$ cat src/rtl/control_pkg.sv
// Shared definitions for the commit-side control-flow recovery sequencer:
// FSM state encoding, control-flow record bit positions and the packed record.
package control_pkg;

  typedef enum logic [2:0] {
    StIdle,
    StUpdate,
    StFlush,
    StRedirect,
    StDrain
  } state_e;

  // Bit positions inside the 14-bit control-flow record
  localparam int unsigned PREV_IDX_HI = 13;
  localparam int unsigned PREV_IDX_LO = 6;
  localparam int unsigned STATE_HI    = 5;
  localparam int unsigned STATE_LO    = 4;
  localparam int unsigned WRITE_BTB   = 3;
  localparam int unsigned TAKEN       = 2;
  localparam int unsigned MISPREDICT  = 1;
  localparam int unsigned MISDIRECT   = 0;

  typedef struct packed {
    logic [7:0] prev_index;
    logic [1:0] state;
    logic       write_btb;
    logic       taken;
    logic       mispredict;
    logic       misdirect;
  } control_flow_t;

endpackage

$ cat src/rtl/sat_counter2.sv
// 2-bit saturating up/down counter update (purely combinational).
module sat_counter2 (
  input  logic [1:0] cur_state,
  input  logic       up,
  output logic [1:0] next_state
);

  // Step towards 3 when up, towards 0 otherwise, holding at the rails
  always_comb begin
    next_state = cur_state;
    if (up) begin
      if (cur_state != 2'b11) next_state = cur_state + 2'd1;
    end else begin
      if (cur_state != 2'b00) next_state = cur_state - 2'd1;
    end
  end

endmodule

$ cat src/rtl/branch_recovery_ctrl.sv
// Commit-side sequencer for control-flow instructions at the ROB head.
// Retires non-control heads in zero cycles; for branches/jumps it issues
// predictor/BTB updates and, on mispredict/misdirect, runs flush ->
// register-status restore -> redirect -> drain while stalling the front end.
// Optional feature: define BRANCH_PERF_CNT_EN to add branchCount and
// mispredictCount (16-bit saturating) outputs.
module branch_recovery_ctrl
  import control_pkg::*;
#(
  parameter int unsigned WIDTH   = 31,
  parameter int unsigned CONTROL = 13,
  parameter int unsigned DRAIN   = 2
) (
  input  logic             clk,
  input  logic             reset,
  input  logic             headValid,
  input  logic             headIsControl,
  input  logic [CONTROL:0] controlFlow,
  input  logic [WIDTH:0]   targetAddress,
  input  logic [WIDTH:0]   seqPC,
  input  logic [WIDTH:0]   regStatus,
  output logic             commitAck,
  output logic             predWrite,
  output logic [7:0]       predIndex,
  output logic [1:0]       predState,
  output logic             btbWrite,
  output logic [WIDTH:0]   btbTarget,
  output logic             flush,
  output logic             rstWrite,
  output logic [WIDTH:0]   rstSnapshot,
  output logic             redirect,
  output logic [WIDTH:0]   redirectPC,
  output logic             stall
`ifdef BRANCH_PERF_CNT_EN
  ,
  output logic [15:0]      branchCount,
  output logic [15:0]      mispredictCount
`endif
);

  localparam logic [3:0] DrainLoad = 4'(DRAIN - 1);

  state_e        state_q, state_d;
  logic [3:0]    cnt_q, cnt_d;
  control_flow_t cf_q, cf_d;
  logic [WIDTH:0] target_q, target_d;
  logic [WIDTH:0] seq_q, seq_d;
  logic [WIDTH:0] reg_status_q, reg_status_d;
  logic [1:0]    sat_next;

  sat_counter2 u_sat_counter2 (
    .cur_state  (cf_q.state),
    .up         (cf_q.taken),
    .next_state (sat_next)
  );

  // State, drain counter and head-entry latches
  always_ff @(posedge clk or negedge reset) begin
    if (!reset) begin
      state_q      <= StIdle;
      cnt_q        <= '0;
      cf_q         <= '0;
      target_q     <= '0;
      seq_q        <= '0;
      reg_status_q <= '0;
    end else begin
      state_q      <= state_d;
      cnt_q        <= cnt_d;
      cf_q         <= cf_d;
      target_q     <= target_d;
      seq_q        <= seq_d;
      reg_status_q <= reg_status_d;
    end
  end

  // Next-state logic; head inputs are only sampled in idle
  always_comb begin
    state_d      = state_q;
    cnt_d        = cnt_q;
    cf_d         = cf_q;
    target_d     = target_q;
    seq_d        = seq_q;
    reg_status_d = reg_status_q;
    unique case (state_q)
      StIdle: begin
        if (headValid && headIsControl) begin
          cf_d.prev_index = controlFlow[PREV_IDX_HI:PREV_IDX_LO];
          cf_d.state      = controlFlow[STATE_HI:STATE_LO];
          cf_d.write_btb  = controlFlow[WRITE_BTB];
          cf_d.taken      = controlFlow[TAKEN];
          cf_d.mispredict = controlFlow[MISPREDICT];
          cf_d.misdirect  = controlFlow[MISDIRECT];
          target_d        = targetAddress;
          seq_d           = seqPC;
          reg_status_d    = regStatus;
          state_d         = StUpdate;
        end
      end
      StUpdate: begin
        // Both error bits together still give one recovery pass
        state_d = (cf_q.mispredict || cf_q.misdirect) ? StFlush : StIdle;
      end
      StFlush: begin
        state_d = StRedirect;
      end
      StRedirect: begin
        cnt_d   = DrainLoad;
        state_d = StDrain;
      end
      StDrain: begin
        if (cnt_q == 4'd0) state_d = StIdle;
        else               cnt_d   = cnt_q - 4'd1;
      end
      default: state_d = StIdle;
    endcase
  end

  // Moore outputs from state and latches; idle ack is the only Mealy term
  always_comb begin
    commitAck   = 1'b0;
    predWrite   = 1'b0;
    predIndex   = '0;
    predState   = '0;
    btbWrite    = 1'b0;
    btbTarget   = '0;
    flush       = 1'b0;
    rstWrite    = 1'b0;
    rstSnapshot = '0;
    redirect    = 1'b0;
    redirectPC  = '0;
    stall       = (state_q != StIdle);
    unique case (state_q)
      StIdle: begin
        // Gate with reset so nothing pulses while reset is held
        commitAck = reset && headValid && !headIsControl;
      end
      StUpdate: begin
        predWrite = 1'b1;
        predIndex = cf_q.prev_index;
        predState = sat_next;
        btbWrite  = cf_q.write_btb;
        btbTarget = target_q;
        commitAck = !(cf_q.mispredict || cf_q.misdirect);
      end
      StFlush: begin
        flush       = 1'b1;
        rstWrite    = 1'b1;
        rstSnapshot = reg_status_q;
        commitAck   = 1'b1;
      end
      StRedirect: begin
        redirect   = 1'b1;
        redirectPC = cf_q.taken ? target_q : seq_q;
      end
      StDrain: begin
      end
      default: begin
      end
    endcase
  end

`ifdef BRANCH_PERF_CNT_EN
  logic [15:0] branch_cnt_q, mispredict_cnt_q;

  // Saturating event counters for updates and recoveries
  always_ff @(posedge clk or negedge reset) begin
    if (!reset) begin
      branch_cnt_q     <= '0;
      mispredict_cnt_q <= '0;
    end else begin
      if (state_q == StUpdate && branch_cnt_q != 16'hFFFF) begin
        branch_cnt_q <= branch_cnt_q + 16'd1;
      end
      if (state_q == StFlush && mispredict_cnt_q != 16'hFFFF) begin
        mispredict_cnt_q <= mispredict_cnt_q + 16'd1;
      end
    end
  end

  assign branchCount     = branch_cnt_q;
  assign mispredictCount = mispredict_cnt_q;
`endif

endmodule
$ cat config.mk
export PLATFORM = ihp-sg13g2
export DESIGN_NAME = branch_recovery_ctrl
export DESIGN_NICKNAME = d
export VERILOG_FILES = /design/src/rtl/control_pkg.sv /design/src/rtl/sat_counter2.sv /design/src/rtl/branch_recovery_ctrl.sv
export SDC_FILE = /design/constraint.sdc
export NUM_CORES = 1
export LEC_CHECK = 0
export BUFFER_PORTS_ARGS = -buffer_cell sg13g2_buf_2
export CORE_MARGIN = 20
export CORE_UTILIZATION = 30
export DETAILED_ROUTE_END_ITERATION = 6
export GPL_ROUTABILITY_DRIVEN = 0
export PLACE_DENSITY = 0.51
export SKIP_LAST_GASP = 1
export SYNTH_ARGS = -nofsm -noshare
export SYNTH_HDL_FRONTEND = slang
export SYNTH_SLANG_ARGS = --single-unit
$ cat constraint.sdc
create_clock -name clk -period 2.5 [get_ports clk]
set_input_delay 0.5 -clock clk [delete_from_list [all_inputs] [get_ports clk]]
set_output_delay 0.5 -clock clk [all_outputs]
set_load 0.01 [all_outputs]
==> results of run 1 <==
layout make-up:
class / count / area [um2] / share of cell area
multi-input combinational: 320 / 3870 / 0.281
inverter: 6 / 36.3 / 0.00264
clock inverter: 11 / 59.9 / 0.00435
clock buffer: 49 / 1500 / 0.109
sequential: 117 / 5730 / 0.417
timing repair buffer: 294 / 2560 / 0.186
synthesized netlist by cell type:
cell type | number | area [um2]
a21o_1 | 1 | 12.7
a21oi_1 | 38 | 345
a22oi_1 | 2 | 21.7
and2_1 | 75 | 680
buf_1 | 11 | 79.8
buf_16 | 11 | 499
buf_2 | 5 | 45.4
buf_4 | 7 | 102
buf_8 | 1 | 23.6
dfrbpq_1 | 117 | 5730
inv_1 | 4 | 21.8
inv_2 | 2 | 14.5
mux2_1 | 112 | 2030
nand2_1 | 37 | 269
nand2b_1 | 35 | 318
nand3_1 | 1 | 9.07
nand3b_1 | 1 | 12.7
nor2_1 | 4 | 29.0
nor2_2 | 1 | 10.9
nor2b_1 | 5 | 45.4
nor3_1 | 2 | 18.1
nor4_1 | 1 | 10.9
o21ai_1 | 3 | 27.2
or3_1 | 1 | 12.7
or4_1 | 1 | 14.5
layout by cell type, fill, tap and decap left out:
cell type / synthesis / routed
buf_2: 5 / 233
dfrbpq_1: 117 / 117
mux2_1: 112 / 112
and2_1: 75 / 75
buf_1: 11 / 61
a21oi_1: 38 / 38
nand2_1: 37 / 37
nand2b_1: 35 / 35
buf_8: 1 / 33
buf_16: 11 / 16
inv_1: 4 / 15
nor2b_1: 5 / 5
nor2_1: 4 / 4
o21ai_1: 3 / 3
inv_2: 2 / 2
a22oi_1: 2 / 2
nor3_1: 2 / 2
nor2_2: 1 / 1
nand3b_1: 1 / 1
nand3_1: 1 / 1
nor4_1: 1 / 1
or3_1: 1 / 1
or4_1: 1 / 1
a21o_1: 1 / 1
metrics by stage:
step / cell area [um2] / util / instances / power, W
after floorplan: 10400 / - / 478 / 0.00563
after global placement: 12200 / 0.362 / 737 / 0.00630
after detailed placement: 12200 / 0.362 / 737 / 0.00633
after CTS: 13800 / 0.408 / 797 / 0.00902
after global routing: 13800 / 0.408 / 797 / 0.00938
final: 13800 / 0.408 / 797 / 0.00893
flip-flops by register name (all words and copies together), names as in the netlist:
register and count:
seq_q 32, cnt_q 4, state_q 3, cf_q 14, reg_status_q 32, target_q 32
routing by layer:
metal,share of wire,global-route usage,up-vias
Metal3,0.47,0.113,18
Metal1,-,-,2330
Metal4,0.0040,0,0
Metal5,0,0,-
Metal2,0.52,0.154,2034
critical path: cells and delay by family, from the launching register on:
| family | cells | cell delay (ns) |
|---|---|---|
| buffers and inverters | 6 | 0.73 |
| DFF | 1 | 0.20 |
| and+or+nand+nor | 3 | 0.33 |
power groups by stage:
stage                     Clock [W]  Combinational, W  Sequential (W)
after floorplan                   0           0.00160         0.00403
after global placement            0           0.00212         0.00417
after detailed placement          0           0.00215         0.00418
after CTS                   0.00269           0.00217         0.00417
after global routing        0.00279           0.00235         0.00424
final                       0.00265           0.00213         0.00415
worst paths after layout:
kind                       startpoint         endpoint  slack, ns  cells past startpoint
max                        state_q[0]  rstSnapshot[28]       0.37                      9
min                          cnt_q[3]         cnt_q[3]       0.30                      2
max reg2reg                state_q[0]      target_q[8]       0.96                      7
min reg2reg                  cnt_q[3]         cnt_q[3]       0.30                      2
max in group asynchronous       reset          cf_q[2]       1.23                      5
min in group asynchronous       reset          cf_q[8]       0.36                      1
logic make-up (layout without fill, tap and decap cells):
| family | after synthesis | after routing | synth area share |
|---|---|---|---|
| simple gates | 164 | 164 | 0.138 |
| flops | 117 | 117 | 0.552 |
| mux | 112 | 112 | 0.196 |
| compound gates | 44 | 44 | 0.0391 |
| buf+inv | 41 | 360 | 0.0756 |
==> impl_metrics.env, run 1 <==
export IMPL_status="finished, violations left"
export IMPL_violations="max-fanout violations"
export IMPL_grt_first_pass_wirelength_um=37100
export IMPL_cts_setup_buffers=0
export IMPL_grt_max_degree=17
export IMPL_drc=0
export IMPL_worstSetupEndpointType="primary output"
export IMPL_grt_antenna_before_repair=0
export IMPL_peakVddDrop_uv=6780
export IMPL_slew_viol_final=0
export IMPL_setup_viol=0
export IMPL_portBuffers=226
export IMPL_metal2_length_um=13200
export IMPL_crit_chain="buf_1 > nor2_1 > nand2_1 > inv_2 > buf_2 > buf_2 > buf_1 > and2_1 > buf_2"
export IMPL_die_w_um=226
export IMPL_tightest_slew_ns=0.261
export IMPL_post_cts_resized_instances=0
export IMPL_switching_share=0.228
export IMPL_num_io_pins=227
export IMPL_floorplan_initialDensity=0.308
export IMPL_cp_max_fo=8
export IMPL_drv_fanout=1
export IMPL_maxCapViolCount=0
export IMPL_path_class="flop to primary output"
export IMPL_ys_ff_latch=117
export IMPL_fin_crit_ns=2.13
export IMPL_clk_transition_reported_paths_ns=0.03
export IMPL_hold_path_class="flop to flop"
export IMPL_intPower_w=0.00689
export IMPL_fmaxAchievable_mhz=469
export IMPL_cts_tree="built"
export IMPL_hold_buffers=0
export IMPL_powerDensity_nw_per_um2=649
export IMPL_pwr_share_comb=0.238
export IMPL_max_slew_margin_rel=0.896
export IMPL_grt_pass1_vias=4978
export IMPL_die_height_um=226
export IMPL_synth_cells=478
export IMPL_avgSynthCellArea_um2=21.7
export IMPL_syn_area_um2=10400
export IMPL_cts_buffers=49
export IMPL_cp_start_kind="flop"
export IMPL_hold_slack_ns=0.296
export IMPL_required_ns=2.00
export IMPL_ant_nets=0
export IMPL_wl_per_cell_um=31.7
export IMPL_metal4_wirelength_um=101
export IMPL_grt_ovfl_total=0
export IMPL_max_stage_delay_ns=0.20
export IMPL_preCtsSetupSlack_ns=0.708
export IMPL_cts_root_buf="buf_8"
export IMPL_core_um2=33700
export IMPL_critPathMostFrequentCell="buf_2"
export IMPL_layout_setup_ws_ns=0.366
export IMPL_cpMaxStageDelayCell="dfrbpq_1"
export IMPL_layout_nets=902
export IMPL_drt_wl_total_um=25200
export IMPL_cts_sinks=117
export IMPL_fin_skew_ns=0.0122
export IMPL_clk_latency_ns=0.37
export IMPL_dr_first_iter_drc_count=219
export IMPL_crit_arrival_ns=1.63
export IMPL_synth_fp_nets=592
export IMPL_clkPwrFrac=0.297
export IMPL_num_vias=4382
export IMPL_drive_above_1_share=0.358
export IMPL_fill_cells=2079
export IMPL_nWellTaps=0
export IMPL_dp_hpwl_um=20400
export IMPL_rsz0062_at_grt="false"
export IMPL_pwr_share_seq=0.465
export IMPL_firstDrtPassIters=4
export IMPL_fin_crit_sh=0.854
export IMPL_area_growth_pct=32.5
export IMPL_metal3WireLength_um=11900
export IMPL_synth_distinct_cells=25
export IMPL_grt_use_total=0.0655
export IMPL_ctsLongestPathBuffers=3
export IMPL_via_per_inst=5.50
export IMPL_switching_power_w=0.00203
export IMPL_ys_warnings_count=1
export IMPL_antennaDiodeCount=0
export IMPL_hold_viol_final=0
export IMPL_fin_setup_tns_ns=0
export IMPL_h_tree_depth=5
export IMPL_seq_area_frac_synth=0.552
export IMPL_leakagePower_nw=1350
export IMPL_die_area_um2=51100
export IMPL_rows=48
No activity file was read; power rests on OpenSTA's default activity.
==> run 2: changes to the inputs <==
--- a/config.mk
+++ b/config.mk
@@ -5,12 +5,12 @@
 export SDC_FILE = /design/constraint.sdc
 export NUM_CORES = 1
 export LEC_CHECK = 0
+export ABC_AREA = 1
 export BUFFER_PORTS_ARGS = -buffer_cell sg13g2_buf_2
 export CORE_MARGIN = 20
 export CORE_UTILIZATION = 30
 export DETAILED_ROUTE_END_ITERATION = 6
-export GPL_ROUTABILITY_DRIVEN = 0
-export PLACE_DENSITY = 0.51
+export PLACE_DENSITY = 0.52
 export SKIP_LAST_GASP = 1
 export SYNTH_ARGS = -nofsm -noshare
 export SYNTH_HDL_FRONTEND = slang
==> constraint.sdc (replaced) <==
create_clock -name clk -period 2.15 [get_ports clk]
set_input_delay 0.43 -clock clk [delete_from_list [all_inputs] [get_ports clk]]
set_output_delay 0.43 -clock clk [all_outputs]
set_load 0.01 [all_outputs]
==> run 2 against run 1 <==
  * The flow still finishes with violations (max-fanout violations)
  * Sequential power increased by 17%
  * Non-clock buffer count up 1
  * Synthesized area shrank 1.8%
  * Cell count grew 1.6%
  * Power rose by 20%
==> impl_metrics.env, run 2 <==
export IMPL_layout_nets=915
export IMPL_cts_setup_buffers=0
export IMPL_synth_distinct_cells=22
export IMPL_slew_viol_final=0
export IMPL_leakagePower_nw=1330
export IMPL_powerDensity_nw_per_um2=776
export IMPL_fill_cells=2048
export IMPL_final_common_cell="buf_2"
export IMPL_core_um2=33400
export IMPL_synth_area_leaders="dfrbpq_1 (56%), mux2_1 (19%), nor2b_1 (6.6%), nand2_1 (3.4%), a21oi_1 (3.4%)"
export IMPL_dr_first_iter_drc_count=141
export IMPL_maxCapViolCount=0
export IMPL_grt_first_pass_wirelength_um=37700
export IMPL_die_height_um=224
export IMPL_syn_area_um2=10200
export IMPL_drv_fanout=1
export IMPL_fin_crit_ns=1.91
export IMPL_crit_arrival_ns=1.48
export IMPL_cts_sinks=117
export IMPL_metal4_wirelength_um=243
export IMPL_clk_latency_ns=0.38
export IMPL_ys_flop_type="dfrbpq_1"
export IMPL_max_slew_margin_rel=0.904
export IMPL_clk_transition_reported_paths_ns=0.03
export IMPL_grt_antenna_before_repair=0
export IMPL_avgSynthCellArea_um2=20.9
export IMPL_hold_path_class="input pin to flop"
export IMPL_cp_max_fo=8
export IMPL_synth_top_cell_by_area="dfrbpq_1"
export IMPL_gp_congestion=0.599
export IMPL_via_per_inst=5.48
export IMPL_rows=48
export IMPL_cp_start_kind="flop"
export IMPL_seq_area_frac_synth=0.562
export IMPL_hold_buffers=0
export IMPL_floorplan_initialDensity=0.306
export IMPL_fin_skew_ns=0.0236
export IMPL_synthTopCellsByCount="dfrbpq_1 (117), mux2_1 (108), nor2b_1 (74), nand2_1 (48), a21oi_1 (38)"
export IMPL_ys_ff_latch=117
export IMPL_synth_cells=487
export IMPL_metal3WireLength_um=11400
export IMPL_ant_nets=0
export IMPL_path_class="flop to primary output"
export IMPL_grt_ovfl_total=0
export IMPL_die_area_um2=50400
export IMPL_grt_use_total=0.0674
export IMPL_cts_tree="built"
export IMPL_nWellTaps=0
export IMPL_ctsLongestPathBuffers=3
export IMPL_synth_top_cell_area_share=0.562
export IMPL_ff_latch_area_um2=5730
export IMPL_fin_setup_tns_ns=0
export IMPL_grt_pass1_vias=5031
export IMPL_fmaxAchievable_mhz=523
export IMPL_metal2_length_um=13800
export IMPL_num_io_pins=227
export IMPL_drt_wl_total_um=25500
export IMPL_cts_root_buf="buf_8"
export IMPL_die_w_um=224
export IMPL_cts_buffers=49
export IMPL_reg_largest_list="reg_status_q (32), seq_q (32), target_q (32)"
export IMPL_hold_viol_final=0
export IMPL_portBuffers=226
export IMPL_required_ns=1.72
export IMPL_post_cts_resized_instances=0
export IMPL_area_growth_pct=35.5
export IMPL_num_vias=4440
export IMPL_rsz0062_at_grt="false"
export IMPL_drive_above_1_share=0.364
export IMPL_wl_per_cell_um=31.4
export IMPL_drc=0
export IMPL_tightest_slew_ns=0.241
export IMPL_synth_fp_nets=601
export IMPL_antennaDiodeCount=0
export IMPL_multi_input_area_um2=3860
export IMPL_firstDrtPassIters=4
export IMPL_worstSetupEndpointType="primary output"
export IMPL_h_tree_depth=5
export IMPL_dp_hpwl_um=20600
export IMPL_final_cell_mix="buf_2 (234), dfrbpq_1 (117), mux2_1 (108)"
export IMPL_synth_most_common_cell="dfrbpq_1"
export IMPL_setup_viol=0
export IMPL_fin_crit_sh=0.889
export IMPL_post_route_util=0.414
export IMPL_ys_warnings_count=1
export IMPL_reg2reg_setup_slack_ns=0.99
export IMPL_grt_max_degree=17
export IMPL_violations="max-fanout violations"
export IMPL_peakVddDrop_uv=8530
export IMPL_status="finished, violations left"
==> run 2: cell count changes after synthesis, moves of 5 or more <==
cell	before	now
nand2_1	37	48
buf_1	11	5
and2_1	75	0
buf_8	1	11
nor2b_1	5	74
buf_16	11	1
nor2_1	4	9
==> run 2: final timing paths <==
| kind | cells past startpoint | start | end |
|---|---|---|---|
| setup / recovery | 8 | state_q[2] | redirectPC[21] |
| hold / removal | 2 | targetAddress[18] | target_q[18] |
| setup reg to reg | 5 | state_q[0] | seq_q[8] |
| hold reg to reg | 2 | cf_q[4] | cf_q[4] |
| max in group asynchronous | 3 | reset | cf_q[4] |
| min in group asynchronous | 2 | reset | reg_status_q[4] |
==> run 2: worst max-delay path, cell delays in order (launching register included) <==
cell      delay (ns)
dfrbpq_1        0.18
inv_1           0.06
nand2_1         0.09
nor2_2          0.13
inv_4           0.08
buf_2           0.12
buf_1           0.17
a21oi_1         0.15
buf_2           0.13
==> run 2: per-stage QoR <==
stage	hold slack [ns]	total power [W]	std cells	cell area, um2	setup WS (ns)
3_3_place_gp	0.294	0.00766	750	12300	0.597
3_5_place_dp	0.303	0.00770	750	12300	0.572
2_1_floorplan	0.279	0.00673	487	10200	0.949
6_report	0.242	0.0107	810	13800	0.238
5_1_grt	0.161	0.0113	810	13800	0.0755
4_1_cts	0.223	0.0108	810	13800	0.175
==> run 2: report_power, final <==
part | internal (W) | total, W | switching [W]
Clock | 0.00222 | 0.00309 | 0.000876
Combinational | 0.00159 | 0.00279 | 0.00119
Sequential | 0.00442 | 0.00484 | 0.000422
==> run 2: routing by layer <==
metal | share of wire | GRT usage
Metal3 | 0.45 | 0.110
Metal5 | 0 | 0
Metal4 | 0.0095 | 0
Metal2 | 0.54 | 0.165
==> run 2: cell type report <==
| type | count | share of cell area |
|---|---|---|
| Multi-Input combinational cell | 326 | 0.279 |
| Timing Repair Buffer | 295 | 0.188 |
| Clock buffer | 49 | 0.109 |
| Inverter | 12 | 0.00551 |
| Sequential cell | 117 | 0.415 |
| Clock inverter | 11 | 0.00433 |
==> run 2: logic make-up after synthesis <==
kind of cell	count (synthesis)	share of synthesized area
DFF	117	0.562
muxes	108	0.192
AOI/OAI and AO/OA	43	0.0382
and+or+nand+nor	174	0.146
buffers and inverters	44	0.0601
xor gates and xnor gates	1	0.00142
==> run 3: changes to the inputs <==
--- a/config.mk
+++ b/config.mk
@@ -10,6 +10,7 @@
 export CORE_MARGIN = 20
 export CORE_UTILIZATION = 30
 export DETAILED_ROUTE_END_ITERATION = 6
+export MAX_ROUTING_LAYER = Metal4
 export PLACE_DENSITY = 0.52
 export SKIP_LAST_GASP = 1
 export SYNTH_ARGS = -nofsm -noshare
==> run 3 against run 2 <==
  * The flow still finishes with violations (max-fanout violations)
  * Design area did not move
  * Clock power is essentially flat
  * Fmax rose by 0.69%
  * Critical path depth unchanged
  * Sequential cell count is the same
  * Clock-buffer cell count did not move
  * Wire length decreased by 0.18%
  * Worst setup slack better by 0.013 ns
  * Global-route usage grew 2.6 points
  * Combinational power hardly changed
  * Utilization unchanged
  * Cell count unchanged
  * Highest routed layer unchanged
==> impl_metrics.env, run 3 (synthesis gave the netlist of run 2 again) <==
export IMPL_status="finished, violations left"
export IMPL_violations="max-fanout violations"
export IMPL_cts_setup_buffers=0
export IMPL_cts_buffers=49
export IMPL_peakVddDrop_uv=8530
export IMPL_worstSetupEndpointType="primary output"
export IMPL_floorplan_initialDensity=0.306
export IMPL_setup_viol=0
export IMPL_post_cts_resized_instances=0
export IMPL_die_w_um=224
export IMPL_firstDrtPassIters=4
export IMPL_final_cells=810
export IMPL_hold_path_class="input pin to flop"
export IMPL_num_io_pins=227
export IMPL_layout_nets=915
export IMPL_h_tree_depth=5
export IMPL_grt_antenna_before_repair=0
export IMPL_grt_pass1_vias=5073
export IMPL_clk_latency_ns=0.38
export IMPL_cts_sinks=117
export IMPL_dr_first_iter_drc_count=139
export IMPL_cpMaxStageDelayCell="dfrbpq_1"
export IMPL_powerDensity_nw_per_um2=775
export IMPL_tightest_slew_ns=0.247
export IMPL_drive_above_1_share=0.364
export IMPL_crit_arrival_ns=1.47
export IMPL_cts_root_buf="buf_8"
export IMPL_reg_largest_list="reg_status_q (32), seq_q (32), target_q (32)"
export IMPL_crit_chain="inv_1 > nand2_1 > nor2_2 > inv_4 > buf_2 > buf_1 > a21oi_1 > buf_2"
export IMPL_gp_congestion=0.744
export IMPL_ant_nets=0
export IMPL_area_growth_pct=35.5
export IMPL_core_um2=33400
export IMPL_power_w=0.0107
export IMPL_nWellTaps=0
export IMPL_post_route_util=0.414
export IMPL_slew_viol_final=0
export IMPL_antennaDiodeCount=0
export IMPL_fin_setup_tns_ns=0
export IMPL_hold_viol_final=0
export IMPL_fin_crit_ns=1.90
export IMPL_hold_buffers=0
export IMPL_ctsLongestPathBuffers=3
export IMPL_grt_first_pass_wirelength_um=37700
export IMPL_required_ns=1.72
export IMPL_drt_wl_total_um=25400
export IMPL_clk_transition_reported_paths_ns=0.03
export IMPL_drc=0
export IMPL_fin_crit_sh=0.883
export IMPL_die_height_um=224
export IMPL_max_slew_margin_rel=0.902
export IMPL_critPathMostFrequentCell="buf_2"
export IMPL_rsz0062_at_grt="false"
export IMPL_grt_max_degree=17
export IMPL_drv_fanout=1
export IMPL_num_vias=4440
export IMPL_fmaxAchievable_mhz=527
export IMPL_cts_tree="built"
export IMPL_wl_per_cell_um=31.4
export IMPL_grt_use_total=0.0932
export IMPL_grt_ovfl_total=0
export IMPL_leakagePower_nw=1330
export IMPL_portBuffers=226
export IMPL_via_per_inst=5.48
export IMPL_max_stage_delay_ns=0.18
export IMPL_path_class="flop to primary output"
export IMPL_cp_start_kind="flop"
export IMPL_dp_cells=750
export IMPL_layout_setup_ws_ns=0.251
export IMPL_die_area_um2=50400
export IMPL_rows=48
export IMPL_final_cell_mix="buf_2 (234), dfrbpq_1 (117), mux2_1 (108)"
export IMPL_final_common_cell="buf_2"
export IMPL_maxCapViolCount=0
export IMPL_preCtsSetupSlack_ns=0.572
export IMPL_dp_hpwl_um=20600
export IMPL_cp_max_fo=8
export IMPL_fin_skew_ns=0.0224
run 3: worst max-delay path, delay by kind of cell (launching register included):
kind	cells	cell delay, ns
buffers and inverters	5	0.55
AND/OR/NAND/NOR	2	0.23
flip-flops	1	0.18
AO/OA/AOI/OAI	1	0.15
run 3: worst paths after layout:
kind                                   start              end  slack (ns)  depth (start not counted)
setup / recovery                  state_q[2]   redirectPC[21]        0.25                          8
hold / removal             targetAddress[18]     target_q[18]        0.24                          2
setup reg to reg                  state_q[0]         seq_q[8]        0.97                          5
hold reg to reg                      cf_q[4]          cf_q[4]        0.31                          2
max in group asynchronous              reset          cf_q[4]        1.27                          3
min in group asynchronous              reset  reg_status_q[4]        0.55                          2
run 3: area by class of cell:
| type | count | area, um2 |
|---|---|---|
| Clock inverter | 11 | 59.9 |
| Multi-Input combinational cell | 326 | 3860 |
| Fill cell | 2048 | 19500 |
| Sequential cell | 117 | 5730 |
| Timing Repair Buffer | 295 | 2600 |
| Clock buffer | 49 | 1500 |
| Inverter | 12 | 76.2 |
run 3: layer usage:
layer	vias to the layer above	track usage	routed length [um]
Metal5	-	-	0
Metal4	0	0	285
Metal3	42	0.110	11400
Metal2	2039	0.165	13700
Metal1	2359	-	-
run 3: where the power goes:
group / switching [W] / internal (W)
registers: 0.000423 / 0.00442
logic: 0.00119 / 0.00159
clock network: 0.000871 / 0.00222
run 3: through the flow:
stage / hold WS, ns / instance area (um2)
after floorplan: 0.279 / 10200
after global placement: 0.294 / 12300
after detailed placement: 0.303 / 12300
after CTS: 0.223 / 13800
after global routing: 0.166 / 13800
final: 0.244 / 13800
